[config.mk]
export PLATFORM = ihp-sg13g2
export DESIGN_NAME = spi_rx_byte_fifo
export DESIGN_NICKNAME = d
export VERILOG_FILES = /design/src/rtl/spi_pkg.sv /design/src/rtl/spi_rx_fifo_mem.sv /design/src/rtl/spi_rx_byte_fifo.sv
export SDC_FILE = /design/constraint.sdc
export NUM_CORES = 1
export LEC_CHECK = 0
export BUFFER_PORTS_ARGS = -buffer_cell sg13g2_buf_4
export CAP_MARGIN = 20
export CORE_ASPECT_RATIO = 0.8
export CORE_MARGIN = 24
export CORE_UTILIZATION = 55
export DETAILED_ROUTE_END_ITERATION = 12
export PLACE_DENSITY = 0.74
export SLEW_MARGIN = 20
export SYNTH_ARGS = -nofsm -noshare
export SYNTH_HDL_FRONTEND = slang
export SYNTH_SLANG_ARGS = --single-unit
[constraint.sdc]
create_clock -name spi_clk -period 2.05 [get_ports spi_clk]
set_clock_uncertainty 0.15 [all_clocks]
set_input_delay 0.3075 -clock spi_clk [delete_from_list [all_inputs] [get_ports spi_clk]]
set_output_delay 0.3075 -clock spi_clk [all_outputs]
set_load 0.05 [all_outputs]
[src/rtl/spi_pkg.sv]
// Shared SPI receive-path constants and the stored FIFO entry layout.
package spi_pkg;

  localparam int SPI_BYTE_W        = 8;
  localparam int SPI_RX_FIFO_DEPTH = 8;

  typedef struct packed {
    logic                  first;
    logic [SPI_BYTE_W-1:0] data;
  } spi_rx_entry_t;

endpackage

[src/rtl/spi_rx_fifo_mem.sv]
// Register array for the SPI receive FIFO: one synchronous write port and one
// asynchronous read port so the head entry falls through combinationally.
module spi_rx_fifo_mem #(
  parameter int DATA_W = 8,
  parameter int DEPTH  = 8
) (
  input  logic                       clk,
  input  logic                       wr_en,
  input  logic [$clog2(DEPTH)-1:0]   wr_addr,
  input  logic [DATA_W:0]            wr_entry,
  input  logic [$clog2(DEPTH)-1:0]   rd_addr,
  output logic [DATA_W:0]            rd_entry
);

  logic [DATA_W:0] mem [DEPTH];

  // Contents are never reset; validity is tracked by the pointer logic.
  always_ff @(posedge clk) begin
    if (wr_en) mem[wr_addr] <= wr_entry;
  end

  assign rd_entry = mem[rd_addr];

endmodule

[src/rtl/spi_rx_byte_fifo.sv]
// Byte FIFO behind the MISO deserializer with frame-start tagging, fill level
// and sticky overflow. Define SPI_RX_OVF_CNT_EN to add the ovf_count output.
module spi_rx_byte_fifo
  import spi_pkg::*;
#(
  parameter int DATA_W = SPI_BYTE_W,
  parameter int DEPTH  = SPI_RX_FIFO_DEPTH
) (
  input  logic                     spi_clk,
  input  logic                     spi_rst,
  input  logic                     spi_cs,
  input  logic [DATA_W-1:0]        wr_data,
  input  logic                     wr_valid,
  output logic [DATA_W-1:0]        rd_data,
  output logic                     rd_first,
  output logic                     rd_valid,
  input  logic                     rd_ready,
  input  logic                     flush,
  output logic [$clog2(DEPTH):0]   level,
  output logic                     full,
  output logic                     overflow,
`ifdef SPI_RX_OVF_CNT_EN
  output logic [7:0]               ovf_count,
`endif
  input  logic                     ovf_clr
);

  localparam int AW = $clog2(DEPTH);
  localparam int LW = AW + 1;

  logic [AW-1:0]   wr_ptr;
  logic [AW-1:0]   rd_ptr;
  logic            first_pending;
  logic            push;
  logic            pop;
  logic            drop;
  logic [DATA_W:0] wr_entry;
  logic [DATA_W:0] head_entry;

  assign full     = (level == LW'(DEPTH));
  assign rd_valid = (level != '0);

  // A flush swallows everything in its cycle, including would-be drops.
  assign pop  = rd_valid & rd_ready & ~flush;
  assign push = wr_valid & (~full | pop) & ~flush;
  assign drop = wr_valid & full & ~pop & ~flush;

  // Chip-select high in the push cycle already marks a new frame.
  assign wr_entry = {first_pending | spi_cs, wr_data};

  spi_rx_fifo_mem #(
    .DATA_W (DATA_W),
    .DEPTH  (DEPTH)
  ) u_mem (
    .clk      (spi_clk),
    .wr_en    (push),
    .wr_addr  (wr_ptr),
    .wr_entry (wr_entry),
    .rd_addr  (rd_ptr),
    .rd_entry (head_entry)
  );

  assign rd_data  = rd_valid ? head_entry[DATA_W-1:0] : '0;
  assign rd_first = rd_valid & head_entry[DATA_W];

  always_ff @(posedge spi_clk or posedge spi_rst) begin
    if (spi_rst) begin
      wr_ptr <= '0;
      rd_ptr <= '0;
      level  <= '0;
    end else if (flush) begin
      wr_ptr <= '0;
      rd_ptr <= '0;
      level  <= '0;
    end else begin
      if (push) wr_ptr <= wr_ptr + AW'(1);
      if (pop)  rd_ptr <= rd_ptr + AW'(1);
      case ({push, pop})
        2'b10:   level <= level + LW'(1);
        2'b01:   level <= level - LW'(1);
        default: level <= level;
      endcase
    end
  end

  always_ff @(posedge spi_clk or posedge spi_rst) begin
    if (spi_rst) begin
      first_pending <= 1'b1;
      overflow      <= 1'b0;
    end else begin
      if (spi_cs)    first_pending <= 1'b1;
      else if (push) first_pending <= 1'b0;
      if (drop)         overflow <= 1'b1;
      else if (ovf_clr) overflow <= 1'b0;
    end
  end

`ifdef SPI_RX_OVF_CNT_EN
  always_ff @(posedge spi_clk or posedge spi_rst) begin
    if (spi_rst)                 ovf_count <= 8'd0;
    else if (ovf_clr)            ovf_count <= drop ? 8'd1 : 8'd0;
    else if (drop && ovf_count != 8'hFF) ovf_count <= ovf_count + 8'd1;
  end
`endif

endmodule

## Yosys cells after proc, flatten, opt, wreduce, memory -nomap -nowiden

Memory sizes are Yosys's and may differ from the RTL's.
Index checks and enable logic that the tools add are counted.

| word-level totals | value |
|---|---|
| flip-flop bits (word level) | 12 |
| latch bits | 0 |
| RAM bits | 72 |
| ROM bits | 0 |
| input port bits | 15 |
| output and inout port bits | 16 |
| word-level logic and storage cells | 45 |
| memories kept | 1 |

Memories:

| memory | words | bits a word | rd ports | clocked after memory_dff | write ports | RTL line | source |
|---|---|---|---|---|---|---|---|
| u_mem.mem | 8 | 9 | 1 | 0 | 1 | spi_rx_fifo_mem.sv:15 | `logic [DATA_W:0] mem [DEPTH];` |

| cells by class | value |
|---|---|
| $add $sub $neg | 4 |
| multiply operators | 0 |
| divide/modulo/power cells | 0 |
| order comparisons | 0 |
| eq/ne operators | 3 |
| shift-type cells | 0 |
| muxes and demuxes | 13 |
| bitwise gates (word level) | 13 |
| reductions and logical operators | 6 |

Operators with widths:

| cell | count |
|---|---|
| 2-to-1 mux 3 bit | 4 |
| bitwise AND 1 bit | 8 |
| 2-to-1 mux 8 bit | 1 |
| case mux 4 bit (2 select lines) | 1 |
| nonzero test 2 bit | 4 |
| adder 3 x 1 -> 3 bit, second input constant | 2 |
| 2-to-1 mux 1 bit | 6 |
| adder 4 x 1 -> 4 bit, second input constant | 1 |
| == test 4 bit, second input constant | 1 |
| 2-to-1 mux 4 bit | 1 |
| nonzero test 4 bit | 1 |
| subtractor 4 x 1 -> 4 bit, second input constant | 1 |
| NOT 1 bit | 3 |
| nonzero test 3 bit | 1 |
| == test 2 x 1 -> 1 bit, second input constant | 1 |
| == test 2 bit, second input constant | 1 |
| OR 1 bit | 2 |

## Logic depth before layout (Yosys ltp)

Gate-level depths: netlist of the first run.

| logic depth | value |
|---|---|
| word-level depth | 9 |
| depth in mapped cells | 6 |
| mapped depth without buffers | 6 |

## Modules after synthesis

Synthesis of the first run repeated with hierarchy kept, for this count alone.

| second synthesis, totals | value |
|---|---|
| cell total of the unflattened synthesis | 290 |
| area, all modules | 7440.9 um^2 |

By module, submodules not included:

| module | instances | cells each | area each (um^2) | seq. area each (um^2) |
|---|---|---|---|---|
| spi_rx_fifo_mem | 1 | 199 | 6054.7 | 3527.2 |
| spi_rx_byte_fifo | 1 | 91 | 1386.2 | 587.9 |

## Worst setup path after synthesis of the first run

No wires, ideal clock.

| timing | value |
|---|---|
| path kind | register -> register |
| start point | register level[0] |
| end point | register level[0] |
| library setup time | 0.122 ns |
| arrival | 1.266 ns |
| data required time | 1.778 ns |
| setup slack | 0.512 ns |
| stages on the path, launching flop included | 7 |
| buffers on the path | 0 |
| period minus slack after synthesis | 1.538 ns |
| cells stage by stage | dfrbpq_1 nor3_2 nor2b_2 inv_4 and2_1 a22oi_1 mux2_1 |

| between the ends | value |
|---|---|
| longest elaborated chain between the ends | 9 |
| elaborated cells between the ends (all ways) | 15 |
| classes of those cells | add/sub (2); eq/ne (3); mux (2); bitwise (6); reduce/logical (2) |

Ends and longest elaborated chain:

| what | RTL line | source |
|---|---|---|
| start: declaration | spi_rx_byte_fifo.sv:19 | `output logic [$clog2(DEPTH):0] level,` |
| start signal: assignment | spi_rx_byte_fifo.sv:79 | `2'b10: level <= level + LW'(1);` |
| start signal: assignment | spi_rx_byte_fifo.sv:80 | `2'b01: level <= level - LW'(1);` |
| start signal: assignment | spi_rx_byte_fifo.sv:81 | `default: level <= level;` |
| nonzero test 4 bit (*) | spi_rx_byte_fifo.sv:41 | `assign rd_valid = (level != '0);` |
| named net rd_valid | spi_rx_byte_fifo.sv:16 | `output logic rd_valid,` |
| bitwise AND 1 bit (*) (2 in series) | spi_rx_byte_fifo.sv:44 | `assign pop = rd_valid & rd_ready & ~flush;` |
| OR 1 bit | spi_rx_byte_fifo.sv:45 | `assign push = wr_valid & (~full \| pop) & ~flush;` |
| bitwise AND 1 bit (2 in series) | spi_rx_byte_fifo.sv:45 |  |
| == test 2 x 1 -> 1 bit or == test 2 bit (tied branches) | spi_rx_byte_fifo.sv:78 | `case ({push, pop})` |
| case mux 4 bit (2 select lines) | spi_rx_byte_fifo.sv:78 |  |
| 2-to-1 mux 4 bit | spi_rx_byte_fifo.sv:71 | `end else if (flush) begin` |

The timed path passes the listed nets; every way through them passes the cells marked *.
A chain may end at the register's enable or synchronous reset.

## Worst setup path after layout of the first run

| timing | value |
|---|---|
| start point | register rd_ptr[0] |
| end point | output port rd_first |

| between the ends | value |
|---|---|
| longest elaborated chain between the ends | 2 |

Ends and longest elaborated chain:

| what | RTL line | source |
|---|---|---|
| start: declaration | spi_rx_byte_fifo.sv:32 | `logic [AW-1:0] rd_ptr;` |
| start signal: assignment | spi_rx_byte_fifo.sv:77 | `if (pop) rd_ptr <= rd_ptr + AW'(1);` |
| memory (8 x 9 bit) | - |  |
| bitwise AND 1 bit | spi_rx_byte_fifo.sv:64 | `assign rd_first = rd_valid & head_entry[DATA_W];` |
| end: declaration | spi_rx_byte_fifo.sv:15 | `output logic rd_first,` |

No other way between the ends.

==> results.yml, run 1 <==
synth:
  synth_comb_area_leader: "multiplexers"
  synth_area_um2: 7250
  synth_cell_types: 32
  synth-simple-area-share_pct: 8.95
  synth_xor_area_share_pct: 0.600
  yosys_warnings: 1
  synth-compound-area-share_pct: 3.08
  synth_area_leader_cell: "dfrbpq_1"
  ys_ff_latch: 84
  synth_area_leaders: "dfrbpq_1, mux2_1, mux4_1"
  seq_area_frac_synth_pct: 56.7
  synth_flop_cell: "dfrbpq_1"
  synth_mux_area_share_pct: 28.0
  synth_cells: 294
  avgSynthCellArea_um2: 24.7
  synth_top_area_share_pct: 56.7
sta:
  slew_violations: 0
  fin_crit_sh_pct: 91.3
  rsz0062_at_grt: "false"
  relSlewSlack_pct: 85.7
  setup_viol: 0
  fin_tns_setup_ns: 0
  drv_fanout: 1
  min_period_ns: 1.87
  clock.fmax_mhz: 535
  hold_viol_final: 0
  tightest_slew_ns: 0.359
floorplan:
  start_util_pct: 57.6
  die_h_um: 151
  boundaryPins: 31
  die_x_um: 176
  core_um2: 12600
  nWellTaps: 0
  num_rows: 26
  die_area_um2: 26600
pwr:
  leakage_nw: 298
  finalPower_mw: 4.15
  power_density_nw_per_um2: 474
  irDropWorstVdd_mv: 3.35
hold_path:
  holdPathEnd: "overflow"
  hold_class: "input pin to flip-flop"
  hold_start: "ovf_clr"
  hold_path_depth: 3
critical_path:
  cp.arrival_ns: 1.41
  cp.buffers_inverters: 2
  worstReg2RegEnd: "u_mem.mem[0][8]"
  reg2reg_from: "level[2]"
  startpoint_type: "flip-flop"
  max_stage_delay_ns: 0.40
  cp_top_family: "flip-flops"
  r2r_setup_slack_ns: 0.40
  worstPathCellList: "buf_8, mux4_1, nand2b_1, a21oi_1, buf_4"
  required_ns: 1.59
  r2r_cells: 5
  cp-end-kind: "output port"
  crit_type: "flip-flop to output port"
  slowest_stage: "dfrbpq_1"
  critPathMaxFanout: 8
final_layout:
  antennaDiodeCount: 0
  final_common_cell: "dfrbpq_1"
  drive_above_1_share_pct: 12.9
  layout_common_cells: "dfrbpq_1, mux2_1, tiehi, buf_4, buf_1"
  areaGrowthSynthToFinish_pct: 20.8
  final_nets: 439
clocking:
  cts_tree: "built"
  cts.sinks: 84
  cts_made_buffers: 17
  clkTransAtPathRegs_ns: 0.03
  clock_latency_ns: 0.34
  clockBufferDepth: 2
  htreeDepth: 4
  cts_root_buf: "buf_4"
global_route:
  grt_pass1_vias: 2837
  track_usage_pct: 6.62
  gr-total-overflow: 0
  antenna_found_initial: 0
  grt_pass1_wl_um: 19200
  grt_max_degree: 17
route:
  drt_iter0_drc: 149
  drc: 0
  firstDrtPassIters: 4
  avgRoutedWirePerCell_um: 27.9
  final_antenna_net_count: 0
  routed_via_density: 5.92
  vias: 2568
  routed_wl_um: 12100
placement:
  gp_congestion: 0.473
  place_hpwl_um: 8860
  portBuffers: 30
status:
  violations: "fanout limit"
  status: "complete, but fails checks"
flow_run:
  cap_violations: 0
[cell type report]
cell class / instances / area, um^2
timing repair buffer: 57 / 693
clock buffer: 17 / 392
clock inverter: 12 / 65.3
multi-input combinational: 188 / 2940
inverter: 4 / 27.2
fill: 550 / 3840
sequential: 84 / 4120
tie: 72 / 523
[per-layer routing]
metal   up-vias  global-route usage [%]  wire (um)
Metal3       51                    10.9       5690
Metal4        0                  0.0873        310
Metal5        -                       0          0
Metal1     1356                       -          -
Metal2     1161                    16.1       6100
[flip-flops by register name, summed over array words and instances, names as in the netlist]
signal         flops
overflow           1
first_pending      1
u_mem.mem         72
rd_ptr             3
level              4
wr_ptr             3
[worst min-delay path, delay by kind of cell]
kind / cells / cell delay, ns
compound gates: 1 / 0.05
buf+inv: 1 / 0.06
simple gates: 1 / 0.06
[cell usage after synthesis, types with 4 or more instances]
cell type  instances
a21oi_1           16
buf_1              6
buf_2              8
dfrbpq_1          84
mux2_1            74
mux4_1            18
nand2_1           12
nand2b_1          15
nand3_1           11
nor2_1             7
nor2b_1            7
nor3_1             4
[how the worst max path moves through the flow]
stage,from,cells past startpoint,to
floorplan,level[0],6,level[0]
global placement,flush,6,u_mem.mem[0][5]
detailed placement,flush,6,u_mem.mem[0][8]
CTS,level[2],5,rd_first
global route,rd_ptr[1],5,rd_data[1]
finish,rd_ptr[0],5,rd_first
[stage by stage]
stage	utilization (%)	area [um^2]	instances	worst slack, ns	hold slack (ns)
floorplan	-	7770	365	0.512	0.111
global placement	65.5	8250	401	0.395	0.129
detailed placement	65.5	8250	401	0.395	0.126
CTS	69.4	8740	432	0.118	0.0237
global route	69.5	8760	434	0.0806	0.0146
finish	69.5	8760	434	0.179	0.0331
[where the power goes]
| group | internal, mW | switching, mW |
|---|---|---|
| logic | 0.315 | 0.237 |
| registers | 2.47 | 0.0822 |
| clock network | 0.606 | 0.434 |
[logic make-up after synthesis]
group / Yosys count
multiplexers: 92
other: 1
XOR/XNOR: 3
flip-flops: 84
AO/OA/AOI/OAI: 23
buffers and inverters: 21
AND/OR/NAND/NOR: 70
[what timing repair did]
item / 4_1_cts / 5_1_grt
resized for setup: 0 / 0
setup buffers: 0 / 2
hold buffers: 2 / 0
setup endpoints to repair: 0 / 1
endpoints found under the hold margin: 3 / 0
No activity file was read; power rests on OpenSTA's default activity.
==> inputs of run 2 (changes only) <==
--- a/config.mk
+++ b/config.mk
@@ -11,6 +11,7 @@
 export CORE_MARGIN = 24
 export CORE_UTILIZATION = 55
 export DETAILED_ROUTE_END_ITERATION = 12
+export HOLD_SLACK_MARGIN = 0.06
 export PLACE_DENSITY = 0.74
 export SLEW_MARGIN = 20
 export SYNTH_ARGS = -nofsm -noshare
==> run 2 against run 1 <==
The run still ends with fanout limit unresolved. Combinational power up 3%. Global-route usage up 0.071 points. Worst setup slack about the same. Die area unchanged. Sequential power about the same. Utilization up 1.4 points. Non-clock buffer count up 11. Sequential cell count unchanged. Cell count up 2.5%. Largest cell class unchanged.
==> results.yml, run 2 (synthesis gave the netlist of run 1 again) <==
floorplan:
  num_rows: 26
  nWellTaps: 0
  die_x_um: 176
  start_util_pct: 57.6
  die_h_um: 151
  boundaryPins: 31
  core_um2: 12600
  die_area_um2: 26600
critical_path:
  crit_type: "flip-flop to output port"
  cp_top_family: "flip-flops"
  required_ns: 1.59
  path_depth: 5
  cp.buffers_inverters: 2
  critPathMaxFanout: 8
  cp-end-kind: "output port"
  max_stage_delay_ns: 0.40
  worstPathCellList: "buf_8, mux4_1, nand2b_1, a21oi_1, buf_4"
  startpoint_type: "flip-flop"
  cp.arrival_ns: 1.41
  slowest_stage: "dfrbpq_1"
  r2r_cells: 5
hold_path:
  hold_class: "input pin to asynchronous set/reset pin"
sta:
  clock.fmax_mhz: 535
  slew_violations: 0
  fin_tns_setup_ns: 0
  rsz0062_at_grt: "false"
  min_period_ns: 1.87
  hold_viol_final: 0
  relSlewSlack_pct: 84.7
  drv_fanout: 1
  tightest_slew_ns: 0.385
  fin_crit_sh_pct: 91.3
  setup_viol: 0
route:
  firstDrtPassIters: 4
  drt_iter0_drc: 161
  routed_via_density: 5.86
  avgRoutedWirePerCell_um: 27.5
  final_antenna_net_count: 0
  drc: 0
  dr_wl_metal4_um: 290
  vias: 2606
  wl_metal2_um: 6210
  routed_wl_um: 12200
  wl_metal3_um: 5720
final_layout:
  areaGrowthSynthToFinish_pct: 23.2
  antennaDiodeCount: 0
  layout_common_cells: "dfrbpq_1, mux2_1, tiehi, buf_4, buf_1"
  fin_area_um2: 8940
  top_register: "u_mem.mem"
  final_nets: 450
  largestRegisters: "u_mem.mem x72, level x4"
  final_common_cell: "dfrbpq_1"
  instances_no_fill: 445
  largest_reg_flops: 72
  drive_above_1_share_pct: 12.6
clocking:
  cts_root_buf: "buf_4"
  clock_latency_ns: 0.34
  clkTransAtPathRegs_ns: 0.04
  clockBufferDepth: 2
  cts.sinks: 84
  cts_made_buffers: 17
  cts_tree: "built"
  htreeDepth: 4
pwr:
  finalPower_mw: 4.16
  power_density_nw_per_um2: 466
  irDropWorstVdd_mv: 3.36
  leakage_nw: 290
global_route:
  grt_pass1_wl_um: 19400
  grt_pass1_vias: 2875
  track_usage_pct: 6.69
  gr-total-overflow: 0
  antenna_found_initial: 0
  gr-usage-metal3_pct: 11.0
  grt_max_degree: 17
  grtUsagemetal4_pct: 0.0873
  grt.busiest_layer: "Metal2"
  grtUsagemetal2_pct: 16.3
status:
  status: "complete, but fails checks"
  violations: "fanout limit"
flow_run:
  cap_violations: 0
placement:
  placed_area_um2: 8250
  place_hpwl_um: 8860
  portBuffers: 30
  dp_cells: 401
  gp_congestion: 0.473
==> run 2: what timing repair did <==
action / in CTS / in global routing
endpoints found under the setup margin: 0 / 1
hold buffers: 13 / 0
gates resized for setup: 0 / 0
setup buffers: 0 / 2
endpoints found under the hold margin: 68 / 0
==> run 2: final timing paths <==
path	start	endpoint	slack [ns]
max	rd_ptr[0]	rd_first	0.18
min	spi_rst	wr_ptr[2]	0.09
max reg2reg	level[2]	u_mem.mem[0][8]	0.38
min reg2reg	first_pending	first_pending	0.14
max in group asynchronous	spi_rst	rd_ptr[0]	1.33
min in group spi_clk	rd_ready	rd_ptr[1]	0.10
==> run 2: layout make-up <==
cell class / count / area [um^2]
sequential: 84 / 4120
inverter: 4 / 27.2
clock buffer: 17 / 392
clock inverter: 12 / 65.3
multi-input combinational: 188 / 2940
tie: 72 / 523
fill: 538 / 3660
timing repair buffer: 68 / 873
==> run 2: where the power goes <==
part | switching, mW | internal, mW | total, mW
logic | 0.240 | 0.326 | 0.566
registers | 0.0824 | 2.47 | 2.56
clock network | 0.434 | 0.606 | 1.04
==> run 2: layer usage <==
layer / vias to the layer above / part of all wire [%]
Metal1: 1380 / -
Metal2: 1176 / 51
Metal3: 50 / 47
Metal4: 0 / 2.4
Metal5: - / 0
==> run 2: metrics by stage <==
step | util [%] | hold slack [ns] | setup slack (ns)
floorplan | - | 0.111 | 0.512
global placement | 65.5 | 0.129 | 0.395
detailed placement | 65.5 | 0.126 | 0.395
CTS | 70.8 | 0.0834 | 0.118
global route | 71.0 | 0.0819 | 0.0806
finish | 71.0 | 0.0941 | 0.179
==> inputs of run 3 (changes only) <==
--- a/config.mk
+++ b/config.mk
@@ -9,11 +9,12 @@
 export CAP_MARGIN = 20
 export CORE_ASPECT_RATIO = 0.8
 export CORE_MARGIN = 24
-export CORE_UTILIZATION = 55
+export CORE_UTILIZATION = 34
 export DETAILED_ROUTE_END_ITERATION = 12
 export HOLD_SLACK_MARGIN = 0.06
-export PLACE_DENSITY = 0.74
+export PLACE_DENSITY = 0.48
 export SLEW_MARGIN = 20
 export SYNTH_ARGS = -nofsm -noshare
 export SYNTH_HDL_FRONTEND = slang
+export SYNTH_HIERARCHICAL = 1
 export SYNTH_SLANG_ARGS = --single-unit
==> run 3 against run 2 <==
The run still ends with fanout limit unresolved. Hold slack got worse by 0.0098 ns. Combinational power increased by 5.1%. Fmax increased by 1.1%. Non-clock buffer count decreased by 5. Sequential share of layout area decreased by 1.6 points. Worst setup slack improved by 0.021 ns. Cell area increased by 3.6%. Area after synthesis increased by 2.6%. Synthesized cell count decreased by 1.4%. Critical path type unchanged. Highest routed layer unchanged.
==> results.yml, run 3 <==
clocking:
  cts_resized: 0
  cts_setup_buffers: 0
  cts.sinks: 84
  cts_tree: "built"
  clkTransAtPathRegs_ns: 0.03
  clock_latency_ns: 0.30
  cts_root_buf: "buf_8"
  clockBufferDepth: 2
  cts_made_buffers: 17
  ctsHoldBuffers: 6
  htreeDepth: 4
critical_path:
  required_ns: 1.59
  slowest_stage: "dfrbpq_1"
  startpoint_type: "flip-flop"
  max_stage_delay_ns: 0.36
  cp-end-kind: "output port"
  crit_type: "flip-flop to output port"
  r2r_cells: 8
  cp.arrival_ns: 1.39
  critPathMaxFanout: 8
  worstPathCellList: "buf_8, mux4_1, mux2_1, and2_1, buf_4"
pwr:
  power_density_nw_per_um2: 529
  irDropWorstVdd_mv: 4.98
  leakage_nw: 811
sta:
  rsz0062_at_grt: "false"
  fin_tns_setup_ns: 0
  clock.fmax_mhz: 541
  fin_crit_sh_pct: 90.2
  drv_fanout: 1
  setup_viol: 0
  relSlewSlack_pct: 86.0
  tightest_slew_ns: 0.350
  min_period_ns: 1.85
  hold_viol_final: 0
  whs_ns: 0.0844
  slew_violations: 0
  timing.final.ws_setup_ns: 0.200
floorplan:
  core_um2: 21200
  boundaryPins: 31
  nWellTaps: 0
  start_util_pct: 35.1
  num_rows: 34
  die_area_um2: 38500
  die_x_um: 213
  die_h_um: 180
synth:
  synth_area_leader_cell: "dfrbpq_1"
  seq_area_frac_synth_pct: 55.3
  synth_cells: 290
  ys_ff_latch: 84
  yosys_warnings: 4
  synth_top_area_share_pct: 55.3
  synth_cell_types: 31
  avgSynthCellArea_um2: 25.7
  synth_area_um2: 7440
  synth_area_leaders: "dfrbpq_1, mux2_1, mux4_1"
  yosysMostFrequentCell: "mux2_1"
  synth_common_cells: "mux2_1, dfrbpq_1, mux4_1"
  synth_flop_cell: "dfrbpq_1"
route:
  vias: 2416
  firstDrtPassIters: 3
  drc: 0
  routed_via_density: 5.57
  routed_wl_um: 12900
  drt_iter0_drc: 68
  avgRoutedWirePerCell_um: 29.8
  final_antenna_net_count: 0
hold_path:
  hold_class: "input pin to flip-flop"
  hold_path_depth: 2
final_layout:
  largest_reg_flops: 72
  largestRegisters: "u_mem/mem x72, level x4"
  final_nets: 439
  antennaDiodeCount: 0
  top_register: "u_mem/mem"
  final_common_cell: "mux2_1"
  drive_above_1_share_pct: 14.1
  areaGrowthSynthToFinish_pct: 24.4
  n_fill_cell: 1236
  layout_common_cells: "mux2_1, dfrbpq_1, tiehi, buf_4, inv_1"
  fin_util_pct: 43.6
placement:
  place_hpwl_um: 9220
  gp_congestion: 0.478
  preCtsSetupSlack_ns: 0.367
  portBuffers: 30
status:
  status: "complete, but fails checks"
  violations: "fanout limit"
global_route:
  grt_pass1_vias: 2770
  track_usage_pct: 4.78
  grt_max_degree: 17
  grt_pass1_wl_um: 20100
  gr-total-overflow: 0
  antenna_found_initial: 0
flow_run:
  cap_violations: 0
run 3: cell count changes after synthesis, sizes merged, moves of 3 or more:
cell	change
and2	+7
a21oi	-10
nor2b	-3
nand3	-5
mux2	+11
nand2	-5
inv	+3
nor2	+6
nand2b	-7
run 3: cell type report:
class / instances / area, um^2 / area share, %
flip-flops and latches: 84 / 4120 / 44.4
tie cells: 72 / 523 / 5.64
repair buffers: 63 / 809 / 8.74
clock buffers: 17 / 749 / 8.09
inverters: 7 / 38.1 / 0.412
clock inverters: 12 / 65.3 / 0.705
multi-input cells: 179 / 2960 / 32.0
run 3: stage by stage:
stage          area, um^2  total power, mW  std cells
6_report             9260             4.90        434
5_1_grt              9260             5.07        434
4_1_cts              9210             4.94        431
3_5_place_dp         8300             3.19        396
3_3_place_gp         8300             3.19        396
2_1_floorplan        7960             3.01        361
run 3: critical path: cells and delay by family (launching register included):
kind | cells | cell delay [ns]
mux | 2 | 0.37
flops | 1 | 0.36
buf+inv | 2 | 0.29
simple gates | 1 | 0.08
run 3: kinds of logic after synthesis:
| group | count (synthesis) | synth area share [%] |
|---|---|---|
| AOI/OAI and AO/OA | 11 | 1.46 |
| xor gates and xnor gates | 3 | 0.585 |
| buffers and inverters | 26 | 4.83 |
| DFF | 84 | 55.3 |
| muxes | 103 | 29.9 |
| other | 1 | 0.0975 |
| and+or+nand+nor | 62 | 7.78 |
run 3: final timing paths:
path | startpoint | end | slack [ns]
hold reg to reg | overflow | overflow | 0.14
setup / recovery | rd_ptr[2] | rd_first | 0.20
min in group asynchronous | spi_rst | first_pending | 0.25
max in group asynchronous | spi_rst | wr_ptr[1] | 1.26
setup reg to reg | level[2] | u_mem/mem[1][4] | 0.43
hold / removal | wr_data[2] | u_mem/mem[4][2] | 0.08
run 3: where the power goes:
| part | internal, mW | switching [mW] |
|---|---|---|
| combinational | 0.327 | 0.268 |
| clock | 1.18 | 0.547 |
| sequential | 2.49 | 0.0839 |
| total | 4.00 | 0.899 |
run 3: per-layer routing:
layer	GRT usage [%]	wire length [um]	part of all wire, %
Metal5	0	0	0
Metal4	0	4	0.031
Metal2	10.1	6240	48
Metal3	9.05	6700	52
